===== src/rtl/ni_flit_tx_pkg.sv =====
// Shared widths, flit encodings and head-flit layout for the NI packetizer.
package ni_flit_tx_pkg;

  localparam int X_WIDTH         = 2;
  localparam int Y_WIDTH         = 2;
  localparam int PKT_WIDTH       = 8;
  localparam int FLIT_DATA_WIDTH = 32;
  localparam int FLIT_TYPE_WIDTH = 2;
  localparam int FLIT_WIDTH      = FLIT_TYPE_WIDTH + FLIT_DATA_WIDTH;
  localparam int HEAD_USED       = 2 * X_WIDTH + 2 * Y_WIDTH + PKT_WIDTH + 1;

  typedef enum logic [FLIT_TYPE_WIDTH-1:0] {
    HEAD_FLIT = 2'b00,
    BODY_FLIT = 2'b01,
    TAIL_FLIT = 2'b10
  } flit_type_t;

  typedef enum logic [1:0] {
    ST_IDLE    = 2'd0,
    ST_PAYLOAD = 2'd1,
    ST_DRAIN   = 2'd2
  } ni_state_t;

  typedef struct packed {
    logic                  fvalid;
    logic [FLIT_WIDTH-1:0] flit_data;
  } s_flit_req_t;

  typedef struct packed {
    logic ready;
  } s_flit_resp_t;

  typedef struct packed {
    flit_type_t                           flit_type;
    logic [X_WIDTH-1:0]                   x_dest;
    logic [Y_WIDTH-1:0]                   y_dest;
    logic [X_WIDTH-1:0]                   x_src;
    logic [Y_WIDTH-1:0]                   y_src;
    logic [PKT_WIDTH:0]                   pkt_len;
    logic [FLIT_DATA_WIDTH-HEAD_USED-1:0] rsvd;
  } s_flit_head_data_t;

  function automatic logic [FLIT_WIDTH-1:0] mk_flit(flit_type_t t,
                                                    logic [FLIT_DATA_WIDTH-1:0] d);
    return {t, d};
  endfunction

endpackage


===== src/rtl/ni_flit_tx_if.sv =====
// Tile-side command/payload handshakes and router LOCAL-port flit link.
interface ni_flit_tx_if;
  import ni_flit_tx_pkg::*;

  logic                       cmd_valid_i;
  logic                       cmd_ready_o;
  logic [X_WIDTH-1:0]         cmd_x_dest_i;
  logic [Y_WIDTH-1:0]         cmd_y_dest_i;
  logic [PKT_WIDTH-1:0]       cmd_len_i;
  logic                       data_valid_i;
  logic                       data_ready_o;
  logic [FLIT_DATA_WIDTH-1:0] data_i;
  s_flit_req_t                fout_req_o;
  s_flit_resp_t               fout_resp_i;

  modport master (
    output cmd_valid_i, cmd_x_dest_i, cmd_y_dest_i, cmd_len_i,
    output data_valid_i, data_i, fout_resp_i,
    input  cmd_ready_o, data_ready_o, fout_req_o
  );

  modport slave (
    input  cmd_valid_i, cmd_x_dest_i, cmd_y_dest_i, cmd_len_i,
    input  data_valid_i, data_i, fout_resp_i,
    output cmd_ready_o, data_ready_o, fout_req_o
  );

endinterface


===== src/rtl/ni_flit_tx_slot.sv =====
// Single-entry flit output register: a load shows up one cycle later, and the
// flit is held stable while the router withholds ready.
module flit_out_slot
  import ni_flit_tx_pkg::*;
(
  input  logic                  clk,
  input  logic                  arst,
  input  logic                  load,
  input  logic [FLIT_WIDTH-1:0] load_dat,
  output s_flit_req_t           fout_req,
  input  s_flit_resp_t          fout_resp,
  output logic                  slot_free
);

  assign slot_free = !fout_req.fvalid || fout_resp.ready;

  always_ff @(posedge clk) begin
    if (arst) begin
      fout_req <= '0;
    end else if (load) begin
      fout_req.fvalid    <= 1'b1;
      fout_req.flit_data <= load_dat;
    end else if (slot_free) begin
      fout_req.fvalid <= 1'b0;
    end
  end

endmodule


===== src/rtl/ni_flit_tx.sv =====
// NI packetizer: cmd -> HEAD, payload beats -> BODY.../TAIL; each flit one cycle
// after its handshake. Stalls cmd/data while the output slot is occupied.
module ni_flit_tx
  import ni_flit_tx_pkg::*;
#(
  parameter int ROUTER_X_ID = 0,
  parameter int ROUTER_Y_ID = 0,
  parameter int NOC_SZ_X    = 2,
  parameter int NOC_SZ_Y    = 2
) (
  input  logic         clk,
  input  logic         arst,
  ni_flit_tx_if.slave  bus,
  output logic         busy_o,
  output logic         cmd_err_o
);

  ni_state_t             state, state_nxt;
  logic [PKT_WIDTH-1:0]  cnt, cnt_nxt;
  logic                  err_nxt;
  logic                  slot_free;
  logic                  load;
  logic [FLIT_WIDTH-1:0] load_dat;
  logic                  dest_ok;
  s_flit_head_data_t     head;

  assign dest_ok = (int'(bus.cmd_x_dest_i) < NOC_SZ_X) &&
                   (int'(bus.cmd_y_dest_i) < NOC_SZ_Y);

  always_comb begin
    head           = '0;
    head.flit_type = HEAD_FLIT;
    head.x_dest    = bus.cmd_x_dest_i;
    head.y_dest    = bus.cmd_y_dest_i;
    head.x_src     = X_WIDTH'(ROUTER_X_ID);
    head.y_src     = Y_WIDTH'(ROUTER_Y_ID);
    head.pkt_len   = {1'b0, bus.cmd_len_i} + (PKT_WIDTH+1)'(1);
  end

  always_comb begin
    state_nxt        = state;
    cnt_nxt          = cnt;
    err_nxt          = 1'b0;
    load             = 1'b0;
    load_dat         = '0;
    bus.cmd_ready_o  = 1'b0;
    bus.data_ready_o = 1'b0;
    unique case (state)
      ST_IDLE: begin
        bus.cmd_ready_o = slot_free && !arst;
        if (bus.cmd_valid_i && bus.cmd_ready_o) begin
          cnt_nxt = bus.cmd_len_i;
          if (dest_ok) begin
            load      = 1'b1;
            load_dat  = head;
            state_nxt = ST_PAYLOAD;
          end else begin
            err_nxt   = 1'b1;
            state_nxt = ST_DRAIN;
          end
        end
      end
      ST_PAYLOAD: begin
        bus.data_ready_o = slot_free && !arst;
        if (bus.data_valid_i && bus.data_ready_o) begin
          load     = 1'b1;
          load_dat = mk_flit((cnt == '0) ? TAIL_FLIT : BODY_FLIT, bus.data_i);
          if (cnt == '0) state_nxt = ST_IDLE;
          else           cnt_nxt   = cnt - PKT_WIDTH'(1);
        end
      end
      ST_DRAIN: begin
        // Illegal destination: swallow the promised beats so the tile stays in sync.
        bus.data_ready_o = !arst;
        if (bus.data_valid_i && bus.data_ready_o) begin
          if (cnt == '0) state_nxt = ST_IDLE;
          else           cnt_nxt   = cnt - PKT_WIDTH'(1);
        end
      end
      default: state_nxt = ST_IDLE;
    endcase
  end

  always_ff @(posedge clk) begin
    if (arst) begin
      state     <= ST_IDLE;
      cnt       <= '0;
      cmd_err_o <= 1'b0;
    end else begin
      state     <= state_nxt;
      cnt       <= cnt_nxt;
      cmd_err_o <= err_nxt;
    end
  end

  flit_out_slot u_slot (
    .clk       (clk),
    .arst      (arst),
    .load      (load),
    .load_dat  (load_dat),
    .fout_req  (bus.fout_req_o),
    .fout_resp (bus.fout_resp_i),
    .slot_free (slot_free)
  );

  assign busy_o = (state != ST_IDLE) || bus.fout_req_o.fvalid;

endmodule


===== src/flat_wrapper.sv =====
// flat-port wrapper written by rule: the top's interface ports become plain ports
module ni_flit_tx_flat import ni_flit_tx_pkg::*;
#(
  parameter int ROUTER_X_ID = 0,
  parameter int ROUTER_Y_ID = 0,
  parameter int NOC_SZ_X    = 2,
  parameter int NOC_SZ_Y    = 2
)
  (clk, arst, busy_o, cmd_err_o, bus_cmd_valid_i, bus_cmd_x_dest_i, bus_cmd_y_dest_i, bus_cmd_len_i, bus_data_valid_i, bus_data_i, bus_fout_resp_i, bus_cmd_ready_o, bus_data_ready_o, bus_fout_req_o);
  ni_flit_tx_if bus_i ();
  input  logic clk;
  input  logic arst;
  output logic busy_o;
  output logic cmd_err_o;
  input wire logic [$bits(bus_i.cmd_valid_i)-1:0] bus_cmd_valid_i;
  input wire logic [$bits(bus_i.cmd_x_dest_i)-1:0] bus_cmd_x_dest_i;
  input wire logic [$bits(bus_i.cmd_y_dest_i)-1:0] bus_cmd_y_dest_i;
  input wire logic [$bits(bus_i.cmd_len_i)-1:0] bus_cmd_len_i;
  input wire logic [$bits(bus_i.data_valid_i)-1:0] bus_data_valid_i;
  input wire logic [$bits(bus_i.data_i)-1:0] bus_data_i;
  input wire logic [$bits(bus_i.fout_resp_i)-1:0] bus_fout_resp_i;
  output wire logic [$bits(bus_i.cmd_ready_o)-1:0] bus_cmd_ready_o;
  output wire logic [$bits(bus_i.data_ready_o)-1:0] bus_data_ready_o;
  output wire logic [$bits(bus_i.fout_req_o)-1:0] bus_fout_req_o;
  assign bus_i.cmd_valid_i = bus_cmd_valid_i;
  assign bus_i.cmd_x_dest_i = bus_cmd_x_dest_i;
  assign bus_i.cmd_y_dest_i = bus_cmd_y_dest_i;
  assign bus_i.cmd_len_i = bus_cmd_len_i;
  assign bus_i.data_valid_i = bus_data_valid_i;
  assign bus_i.data_i = bus_data_i;
  assign bus_i.fout_resp_i = bus_fout_resp_i;
  assign bus_cmd_ready_o = bus_i.cmd_ready_o;
  assign bus_data_ready_o = bus_i.data_ready_o;
  assign bus_fout_req_o = bus_i.fout_req_o;
  ni_flit_tx #(.ROUTER_X_ID(ROUTER_X_ID), .ROUTER_Y_ID(ROUTER_Y_ID), .NOC_SZ_X(NOC_SZ_X), .NOC_SZ_Y(NOC_SZ_Y)) u_core (.clk(clk), .arst(arst), .bus(bus_i), .busy_o(busy_o), .cmd_err_o(cmd_err_o));
endmodule

===== config.mk =====
export PLATFORM = ihp-sg13g2
export DESIGN_NAME = ni_flit_tx_flat
export DESIGN_NICKNAME = d
export VERILOG_FILES = /design/src/rtl/ni_flit_tx_pkg.sv /design/src/rtl/ni_flit_tx_if.sv /design/src/rtl/ni_flit_tx_slot.sv /design/src/rtl/ni_flit_tx.sv /design/src/flat_wrapper.sv
export SDC_FILE = /design/constraint.sdc
export NUM_CORES = 1
export LEC_CHECK = 0
export ABC_AREA = 1
export BUFFER_PORTS_ARGS = -buffer_cell sg13g2_buf_4
export CAP_MARGIN = 20
export CORE_MARGIN = 20
export CORE_UTILIZATION = 58
export DETAILED_ROUTE_END_ITERATION = 6
export PLACE_DENSITY_LB_ADDON = 0.05
export SLEW_MARGIN = 30
export SYNTH_ARGS = -nofsm -noshare
export SYNTH_HDL_FRONTEND = slang
export SYNTH_HIERARCHICAL = 1
export SYNTH_SLANG_ARGS = --single-unit

===== constraint.sdc =====
create_clock -name clk -period 2.7 [get_ports clk]
set_input_delay 0.27 -clock clk [delete_from_list [all_inputs] [get_ports clk]]
set_output_delay 0.27 -clock clk [all_outputs]
set_load 0.005 [all_outputs]

==> results by group, run 1 <==
Clock network
  • Clock Pin Slew Worst Setup and Hold Paths: ~0.05 ns
  • Clock Path Buffers: 2
  • CTS tree: done
  • TritonCTS Buffers: 9
  • Post-CTS Resized: 0
  • Skew-Pair Late Insertion Delay: 0.23 ns
  • Post-CTS setup buffers: 0
  • Clock sink total: 46
  • Clk root buf: buf_4
  • Hold buffers post-CTS: 0
  • H-Tree Depth: 3

STA
  • Min Hold Slack: 0.285 ns
  • Crit path time final: 1.90 ns
  • Final Hold Violating Endpoints: 0
  • Pins over their fanout limit: 0
  • Worst rel slew slack: 84.5%
  • RSZ-0062 raised after global routing: false
  • Worst Max-Slew Pin Slew: 0.388 ns
  • Final Max Tran Viols: 0
  • Sum of negative setup slack: 0 ns
  • Maximum clock frequency: 0.526 GHz
  • # setup viols final: 0
  • Tcrit/Tclk final: 70.4%
  • Clock Skews: between 0.003 and 0.004 ns

Floorplanning
  • Core Region: 8620 um^2
  • FP Rows: 24
  • Die area: 18400 um^2
  • IO Pins: a little under 90
  • Starting Density: 61.5%
  • Die W: 136 um
  • TAP cells: 0
  • Die H: roughly 140 um

Status
  • Status: completed

Detailed routing
  • Final ANT Viol Nets: 0
  • DR top layer: Metal5
  • Wl on Metal2: 5740 um
  • Vias per inst: between 5 and 6
  • Drt drc: 0
  • Initial DRC count: between 100 and 150
  • Vias: 2495
  • Routed length per instance: about 22 um
  • TritonRoute pass-1 iters: 4
  • Metal4 WL: between 200 and 250 um
  • Metal3 routed WL: 4610 um
  • Final wirelength: 10600 um

GRT
  • GRT Util Overall: between 8 and 9%
  • Pin count of the biggest net entering global routing: 9
  • Initial antenna violation count: 0
  • First-pass GRT wire length: around 17000 um
  • Remaining Overflow, GRT: 0
  • Vias in the first global route: around 2600

Synthesis
  • Top-area cell type share of the netlist area: 42.5%
  • Post-Syn Area: ~5300 um^2
  • Register bit total from synthesis: 46
  • Syn_area_per_cell: between 15 and 20 um^2
  • Largest cells by area after synthesis: dfrbpq_1 42%, nor3_2 9.9%, nor2_1 9.2%
  • Part of the Yosys area used for sequential elements: approximately 42%
  • Syn. warnings: 5
  • Yosys top cell by area: dfrbpq_1
  • Unique masters post-synth: 29
  • Mapped Cells: roughly 340

Power
  • Clock power frac: a little under a fifth
  • Combinational power share: between 15 and 20%
  • Seq pwr share: 65.8%
  • Peak supply drop: 2570 uV
  • Pwr Density: 222 nW/um^2
  • Total power: 1.50 mW
  • Leakage: 159 nW
  • Switching pwr: 0.285 mW
  • Int Pwr: 1.22 mW
  • Switching portion of total power: 19.0%

Worst setup path
  • Critical path type: reg2reg
  • CP endpoint kind: flip-flop
  • Crit path DAT: 2.01 ns
  • Critical Path Start Type: flip-flop
  • Required @ worst endpoint: 2.81 ns
  • Crit-path max FO: 8

Finish
  • Fraction of layout cells with a size suffix above 1: 34.2%
  • Antenna diodes: 0
  • Most frequent cells in the layout: 96 x buf_4, 67 x nor2_1, 46 x dfrbpq_1, 46 x tiehi, 32 x nor3_2
  • Core Util, Final: 78.6%
  • Nets: 540
  • Area growth syn-to-layout: 27.8%
  • Commonest non-fill, non-tap cell in the layout: buf_4

Worst hold path
  • Min-Delay Path Class: in2reg

Flow run
  • Max-Cap Viols: 0

Place
  • Post-detail-place hpwl: 8910 um
  • I/O Buffers: 87
  • GPL Wtd Cong: 0.512
## worst max-delay path, cell delays in order, from the launching register on
cell and delay (ns):
dfrbpq_1 0.23, nor2_1 0.14, inv_1 0.08, nor2_1 0.13
nand2_2 0.18, nand2_1 0.29, buf_1 0.19, buf_1 0.14
buf_1 0.19, nor2_1 0.10, nor3_2 0.09
## cell type report
| cell class | count | area, um^2 |
|---|---|---|
| Multi-Input combinational cell | 250 | 2430 |
| Fill cell | 411 | 1850 |
| Inverter | 29 | 196 |
| Timing Repair Buffer | 109 | 1420 |
| Clock buffer | 9 | 131 |
| Sequential cell | 46 | 2250 |
| Tie cell | 46 | 334 |
| Clock inverter | 2 | 10.9 |
## routing by layer
layer,GRT usage [%],up-vias
Metal1,-,1375
Metal5,0,-
Metal4,0.156,2
Metal2,21.2,1078
Metal3,12.6,40
## cells by family (layout without fill, tap and decap cells)
| kind of cell | Yosys count | in the layout | share of synthesized area, % |
|---|---|---|---|
| AND/OR/NAND/NOR | 216 | 216 | 39.3 |
| AO/OA/AOI/OAI | 29 | 29 | 5.13 |
| flip-flops | 46 | 46 | 42.5 |
| other | 2 | 46 | 0.274 |
| buffers and inverters | 43 | 149 | 11.4 |
| XOR/XNOR | 5 | 5 | 1.37 |
## final timing paths
| kind | startpoint | end | slack [ns] | cells after the start |
|---|---|---|---|---|
| worst max-delay path | u_core/state[0] | u_core/u_slot/fout_req[8] | 0.80 | 10 |
| worst min-delay path | bus_data_i[10] | u_core/u_slot/fout_req[10] | 0.28 | 4 |
| worst max register to register | u_core/state[0] | u_core/u_slot/fout_req[8] | 0.80 | 10 |
| worst min register to register | u_core/cnt[2] | u_core/cnt[2] | 0.31 | 2 |
## cells in the mapped netlist (all sizes together)
cell type / n
a21o: 1
a21oi: 17
buf: 14
dfrbpq: 46
inv: 29
nand2: 34
nand2b: 2
nand3: 16
nand3b: 1
nand4: 1
nor2: 98
nor2b: 24
nor3: 39
o21ai: 11
or2: 1
tiehi: 2
xnor2: 4
xor2: 1
## registers in the layout, indices dropped and copies added, names as in the netlist
| register | count |
|---|---|
| u_core/cnt | 8 |
| u_core/cmd_err_o | 1 |
| u_core/u_slot/fout_req | 35 |
| u_core/state | 2 |
## through the flow
| stage | cells | cell area (um^2) | worst slack (ns) |
|---|---|---|---|
| 6_report | 491 | 6780 | 0.800 |
| 5_1_grt | 491 | 6780 | 0.616 |
| 4_1_cts | 491 | 6780 | 0.807 |
| 3_5_place_dp | 480 | 6640 | 0.666 |
| 3_3_place_gp | 480 | 6640 | 0.744 |
| 2_1_floorplan | 385 | 5620 | 1.41 |
## power by group through the flow
stage | registers (mW) | clock network, mW | logic, mW
after floorplan | 0.997 | 0 | 0.156
after global placement | 1.00 | 0 | 0.233
after detailed placement | 1.00 | 0 | 0.239
after CTS | 0.988 | 0.280 | 0.241
after global routing | 0.990 | 0.306 | 0.267
final | 0.988 | 0.272 | 0.241
(Power assumes the default switching activity.)
==> run 2: changes to the inputs <==
--- a/config.mk
+++ b/config.mk
@@ -9,7 +9,7 @@
 export BUFFER_PORTS_ARGS = -buffer_cell sg13g2_buf_4
 export CAP_MARGIN = 20
 export CORE_MARGIN = 20
-export CORE_UTILIZATION = 58
+export CORE_UTILIZATION = 54
 export DETAILED_ROUTE_END_ITERATION = 6
 export PLACE_DENSITY_LB_ADDON = 0.05
 export SLEW_MARGIN = 30
==> constraint.sdc (replaced) <==
create_clock -name clk -period 1.8 [get_ports clk]
set_input_delay 0.18 -clock clk [delete_from_list [all_inputs] [get_ports clk]]
set_output_delay 0.18 -clock clk [all_outputs]
set_load 0.005 [all_outputs]
==> run 2 against run 1 <==
Net effect: fmax rose by 29%; clock power rose by 53%; clock skew rose by 0.0033 ns; sequential share of layout area fell by 0.14 points; hold slack got worse by 0.088 ns; flip-flop and latch count did not move; combinational power rose by 51%; critical path depth fell by 1.
==> results by group, run 2 (same netlist as run 1, synthesis figures left out) <==
Finish
  • Fraction of layout cells with a size suffix above 1: 33.9% (-0.28 points)
  • Area growth syn-to-layout: 28.3%
  • Largest Register: u_core/u_slot/fout_req
  • Top Registers: u_core/u_slot/fout_req x35, u_core/cnt x8, u_core/state x2
  • Commonest non-fill, non-tap cell in the layout: buf_4
  • Fin area: 6810 um^2 (+0.43%)
  • Max reg flops: 35 (unchanged)
  • Most frequent cells in the layout: 96 x buf_4, 67 x nor2_1, 46 x dfrbpq_1, 46 x tiehi, 32 x nor3_2
  • Nets: 544 (+0.74%)
  • Antenna diodes: 0 (unchanged)

Floorplanning
  • FP Rows: 25 (+4.2%)
  • IO Pins: 88 (unchanged)
  • Die W: 139 um (+2.6%)
  • Starting Density: 56.8% (-4.8 points)
  • TAP cells: 0 (unchanged)
  • Die H: 139 um (+2.6%)
  • Core Region: 9340 um^2 (+8.4%)
  • Die area: 19300 um^2 (+5.2%)

STA
  • Worst Max-Slew Pin Slew: 0.391 ns (+0.00311 ns)
  • Clock Skews: 0.00682 ns (+0.00331 ns)
  • Pins over their fanout limit: 0 (unchanged)
  • Maximum clock frequency: 0.677 GHz (+29%)
  • # setup viols final: 0 (unchanged)
  • Sum of negative setup slack: 0 ns (unchanged)
  • Crit path time final: 1.48 ns (-0.424 ns)
  • Worst rel slew slack: 84.4% (-0.12 points)
  • Final Hold Violating Endpoints: 0 (unchanged)
  • Tcrit/Tclk final: 82.0% (+12 points)
  • RSZ-0062 raised after global routing: false
  • Final Max Tran Viols: 0 (unchanged)

Place
  • GPL Wtd Cong: 0.524 (+2.3%)
  • DP Area: 6660 um^2 (+0.44%)
  • Post-detail-place hpwl: 8860 um (-0.62%)
  • I/O Buffers: 87 (unchanged)

Clock network
  • Clock Path Buffers: 2 (unchanged)
  • H-Tree Depth: 3 (unchanged)
  • TritonCTS Buffers: 9 (unchanged)
  • Hold buffers post-CTS: 0 (unchanged)
  • Post-CTS Resized: 0 (unchanged)
  • Skew-Pair Late Insertion Delay: 0.23 ns (about the same)
  • Clock Pin Slew Worst Setup and Hold Paths: 0.05 ns (about the same)
  • Clk root buf: buf_4
  • Post-CTS setup buffers: 0 (unchanged)
  • Clock sink total: 46 (unchanged)
  • CTS tree: done

GRT
  • Routing usage on Metal3: 12.1% (-0.58 points)
  • Pin count of the biggest net entering global routing: 9 (unchanged)
  • First-pass GRT wire length: 16800 um (+0.78%)
  • Metal2 Usage GRT: 19.5% (-1.7 points)
  • Vias in the first global route: 2635 (+0.57%)
  • Metal4 track demand over resource: 0% (-0.16 points)
  • Remaining Overflow, GRT: 0 (unchanged)
  • GRT Util Overall: 7.67% (-0.57 points)
  • Initial antenna violation count: 0 (unchanged)
  • Grt peak-use layer: Metal2

Worst setup path
  • CP endpoint kind: flip-flop
  • CP startpoint: u_core/u_slot/fout_req[34]
  • Crit-path max FO: 8 (unchanged)
  • Critical path type: reg2reg
  • Required @ worst endpoint: 1.90 ns (-0.91 ns)
  • Crit path DAT: 1.58 ns (-0.43 ns)
  • Crit Reg-Reg Startpoint: u_core/u_slot/fout_req[34]
  • Critical Path Start Type: flip-flop

Worst hold path
  • Hold Startpoint: bus_data_i[31]
  • Min-Delay Path Class: in2reg

Detailed routing
  • Vias: 2495 (unchanged)
  • Routed length per instance: 21.5 um (-0.17%)
  • Final ANT Viol Nets: 0 (unchanged)
  • Drt drc: 0 (unchanged)
  • TritonRoute pass-1 iters: 4 (unchanged)
  • Vias per inst: 5.04 (-0.81%)
  • Final wirelength: 10600 um (+0.64%)
  • Initial DRC count: 141 (+11%)

Power
  • Pwr Density: 332 nW/um^2 (+50%)
  • Leakage: 194 nW (+22%)
  • Peak supply drop: 3390 uV (+32%)

Flow run
  • Max-Cap Viols: 0 (unchanged)

Status
  • Status: completed
-- run 2: cell types whose count changed in the layout (fill, tap and decap cells not counted) --
cell and delta:
buf_1 +4
-- run 2: critical path: stages (launching register included) --
cell,delay [ns]
dfrbpq_1,0.21
nand2_1,0.14
nand3_1,0.08
nor2_1,0.05
inv_1,0.07
nand2_1,0.34
inv_16,0.06
buf_1,0.24
nor2_2,0.08
nor3_2,0.07
-- run 2: stage by stage --
step | std cells | setup slack, ns | power (mW) | hold slack (ns) | utilization, %
2_1_floorplan | 385 | 0.602 | 1.73 | 0.233 | -
3_3_place_gp | 484 | 0.348 | 1.85 | 0.297 | 71.3
3_5_place_dp | 484 | 0.285 | 1.86 | 0.303 | 71.3
4_1_cts | 495 | 0.308 | 2.27 | 0.190 | 72.8
5_1_grt | 495 | 0.183 | 2.35 | 0.178 | 72.8
6_report | 495 | 0.323 | 2.26 | 0.196 | 72.8
-- run 2: per-layer routing --
layer   routed length (um)  vias to the layer above
Metal5                   0                        -
Metal4                 201                        0
Metal3                4570                       45
Metal2                5850                     1068
Metal1                   -                     1382
-- run 2: path summary, 6_finish.rpt --
check,endpoint,cells after the start,slack [ns]
setup / recovery,u_core/u_slot/fout_req[21],9,0.32
hold / removal,u_core/u_slot/fout_req[31],4,0.20
setup reg to reg,u_core/u_slot/fout_req[21],9,0.32
hold reg to reg,u_core/u_slot/fout_req[0],2,0.31
-- run 2: cell type report --
| class | count | area [um^2] |
|---|---|---|
| clock buffers | 9 | 131 |
| clock inverters | 2 | 10.9 |
| fillers | 494 | 2540 |
| inverters | 29 | 196 |
| multi-input cells | 250 | 2430 |
| flip-flops and latches | 46 | 2250 |
| tie cells | 46 | 334 |
| repair buffers | 113 | 1450 |
-- run 2: where the power goes --
part / total (mW) / switching [mW] / internal, mW
registers: 1.48 / 0.0254 / 1.46
clock network: 0.415 / 0.228 / 0.187
logic: 0.363 / 0.182 / 0.181
total: 2.26 / 0.435 / 1.82
==> run 3: changes to the inputs <==
==> constraint.sdc (replaced) <==
create_clock -name clk -period 1.38 [get_ports clk]
set_input_delay 0.138 -clock clk [delete_from_list [all_inputs] [get_ports clk]]
set_output_delay 0.138 -clock clk [all_outputs]
set_load 0.005 [all_outputs]
==> run 3 against run 2 <==
Net effect: sequential share of layout area down 0.35 points; clock-buffer cell count unchanged; via count up 2.2%; first-iteration DRC count up 16%; final area up 1.1%; largest power group unchanged; clock skew down 0.0036 ns; fmax up 19%; sequential power up 30%; critical path type unchanged; flip-flop and latch count unchanged; largest cell class unchanged; register-to-register slack worse by 0.18 ns; global-route usage up 0.14 points; highest routed layer unchanged; non-clock buffer count up 6.
==> results by group, run 3 (same netlist as run 1, synthesis figures left out) <==
Worst hold path
  • Min-Delay Path Class: in2reg

Detailed routing
  • TritonRoute pass-1 iters: 4 (unchanged)
  • Metal4 WL: 297 um (+48%)
  • Final wirelength: 10800 um (+1.2%)
  • Drt drc: 0 (unchanged)
  • Final ANT Viol Nets: 0 (unchanged)
  • Wl on Metal2: 5720 um (-2.3%)
  • Routed length per instance: 21.5 um (about the same)
  • Vias per inst: 5.09 (+0.98%)
  • Metal3 routed WL: 4740 um (+3.7%)
  • Initial DRC count: 164 (+16%)
  • Vias: 2550 (+2.2%)

Clock network
  • Skew-Pair Late Insertion Delay: 0.23 ns (about the same)
  • H-Tree Depth: 3 (unchanged)
  • Clock Pin Slew Worst Setup and Hold Paths: 0.05 ns (about the same)
  • TritonCTS Buffers: 9 (unchanged)
  • Hold buffers post-CTS: 0 (unchanged)
  • CTS tree: done
  • Clock sink total: 46 (unchanged)
  • Clk root buf: buf_4
  • Clock Path Buffers: 2 (unchanged)

Floorplanning
  • Die area: 19300 um^2 (unchanged)
  • IO Pins: 88 (unchanged)
  • Core Region: 9340 um^2 (unchanged)
  • TAP cells: 0 (unchanged)
  • FP Rows: 25 (unchanged)
  • Starting Density: 56.8% (unchanged)
  • Die W: 139 um (unchanged)
  • Die H: 139 um (unchanged)

Place
  • I/O Buffers: 87 (unchanged)
  • Place WS: 0.00266 ns (-0.282 ns)
  • Post-detail-place hpwl: 8890 um (+0.33%)
  • GPL Wtd Cong: 0.529 (+1.0%)

GRT
  • Remaining Overflow, GRT: 0 (unchanged)
  • First-pass GRT wire length: 16900 um (+0.55%)
  • GRT Util Overall: 7.81% (+0.14 points)
  • Vias in the first global route: 2622 (-0.49%)
  • Initial antenna violation count: 0 (unchanged)
  • Pin count of the biggest net entering global routing: 9 (unchanged)

STA
  • Worst Max-Slew Pin Slew: 0.251 ns (-0.140 ns)
  • RSZ-0062 raised after global routing: false
  • Maximum clock frequency: 0.808 GHz (+19%)
  • Tcrit/Tclk final: 89.6% (+7.6 points)
  • Slack of the critical path: 0.143 ns (-0.180 ns)
  • Final Hold Violating Endpoints: 0 (unchanged)
  • Worst rel slew slack: 90.0% (+5.6 points)
  • Sum of negative setup slack: 0 ns (unchanged)
  • # setup viols final: 0 (unchanged)
  • Final Max Tran Viols: 0 (unchanged)
  • Clock Skews: 0.00321 ns (-0.00361 ns)
  • Min Hold Slack: 0.0605 ns (-0.136 ns)
  • Crit path time final: 1.24 ns (-0.240 ns)
  • Pins over their fanout limit: 0 (unchanged)

Finish
  • Fraction of layout cells with a size suffix above 1: 35.5% (+1.6 points)
  • Commonest non-fill, non-tap cell in the layout: buf_4
  • Nets: 550 (+1.1%)
  • Top Registers: u_core/u_slot/fout_req x35, u_core/cnt x8, u_core/state x2
  • Antenna diodes: 0 (unchanged)
  • Largest Register: u_core/u_slot/fout_req
  • Max reg flops: 35 (unchanged)
  • Most frequent cells in the layout: 96 x buf_4, 66 x nor2_1, 46 x tiehi, 45 x dfrbpq_1
  • Area growth syn-to-layout: 29.8%

Worst setup path
  • Required @ worst endpoint: 1.49 ns (-0.41 ns)
  • CP endpoint kind: flip-flop
  • Critical Path Start Type: flip-flop
  • Crit-path max FO: 7 (-1)
  • Critical path type: reg2reg
  • Crit path DAT: 1.34 ns (-0.24 ns)

Power
  • Peak supply drop: 7930 uV (+130%)
  • Leakage: 196 nW (+1.2%)
  • Pwr Density: 431 nW/um^2 (+30%)

Status
  • Status: completed

Flow run
  • Max-Cap Viols: 0 (unchanged)
[run 3: per-stage QoR]
stage	power, mW	util, %	std cells	instance area, um^2
4_1_cts	2.98	73.3	497	6850
3_3_place_gp	2.42	71.7	486	6700
5_1_grt	3.09	73.7	501	6880
2_1_floorplan	2.25	-	385	5620
3_5_place_dp	2.43	71.7	486	6700
6_report	2.96	73.7	501	6880
[run 3: worst paths after layout]
check	startpoint	to	slack, ns	depth (start not counted)
worst max-delay path	u_core/cnt[0]	u_core/cnt[1]	0.14	9
worst min register to register	u_core/cnt[2]	u_core/cnt[2]	0.32	2
worst max register to register	u_core/cnt[0]	u_core/cnt[1]	0.14	9
worst min-delay path	arst	u_core/state[0]	0.06	2
[run 3: critical path, stage by stage (launching register included)]
cell and delay (ns):
dfrbpq_2 0.21, nor2_2 0.10, nand3_1 0.16, nor3_2 0.14, nand3_1 0.14, nand2_2 0.07, nand2_2 0.11, nand3_1 0.06
nand2_1 0.05, nor2_1 0.07
[run 3: timing repair]
action	in CTS	in global routing
endpoints found under the hold margin	0	0
endpoints found under the setup margin	0	41
resized for setup	0	4
setup buffers	0	4
[run 3: area by class of cell]
cell class                 instances  area (um^2)
clock buffer                       9          131
clock inverter                     2         10.9
fill                             468         2460
inverter                          29          196
multi-input combinational        250         2430
sequential                        46         2260
tie                               46          334
timing repair buffer             119         1520
[run 3: layer usage]
metal | GRT usage (%) | part of all wire, % | up-vias
Metal2 | 20.2 | 53 | 1117
Metal3 | 12.1 | 44 | 41
Metal4 | 0 | 2.8 | 0
Metal5 | 0 | 0 | -
Metal1 | - | - | 1392
[run 3: where the power goes]
group / total (mW) / internal, mW / switching (mW)
registers: 1.93 / 1.90 / 0.0336
logic: 0.490 / 0.249 / 0.241
clock network: 0.541 / 0.244 / 0.296
total: 2.96 / 2.39 / 0.571
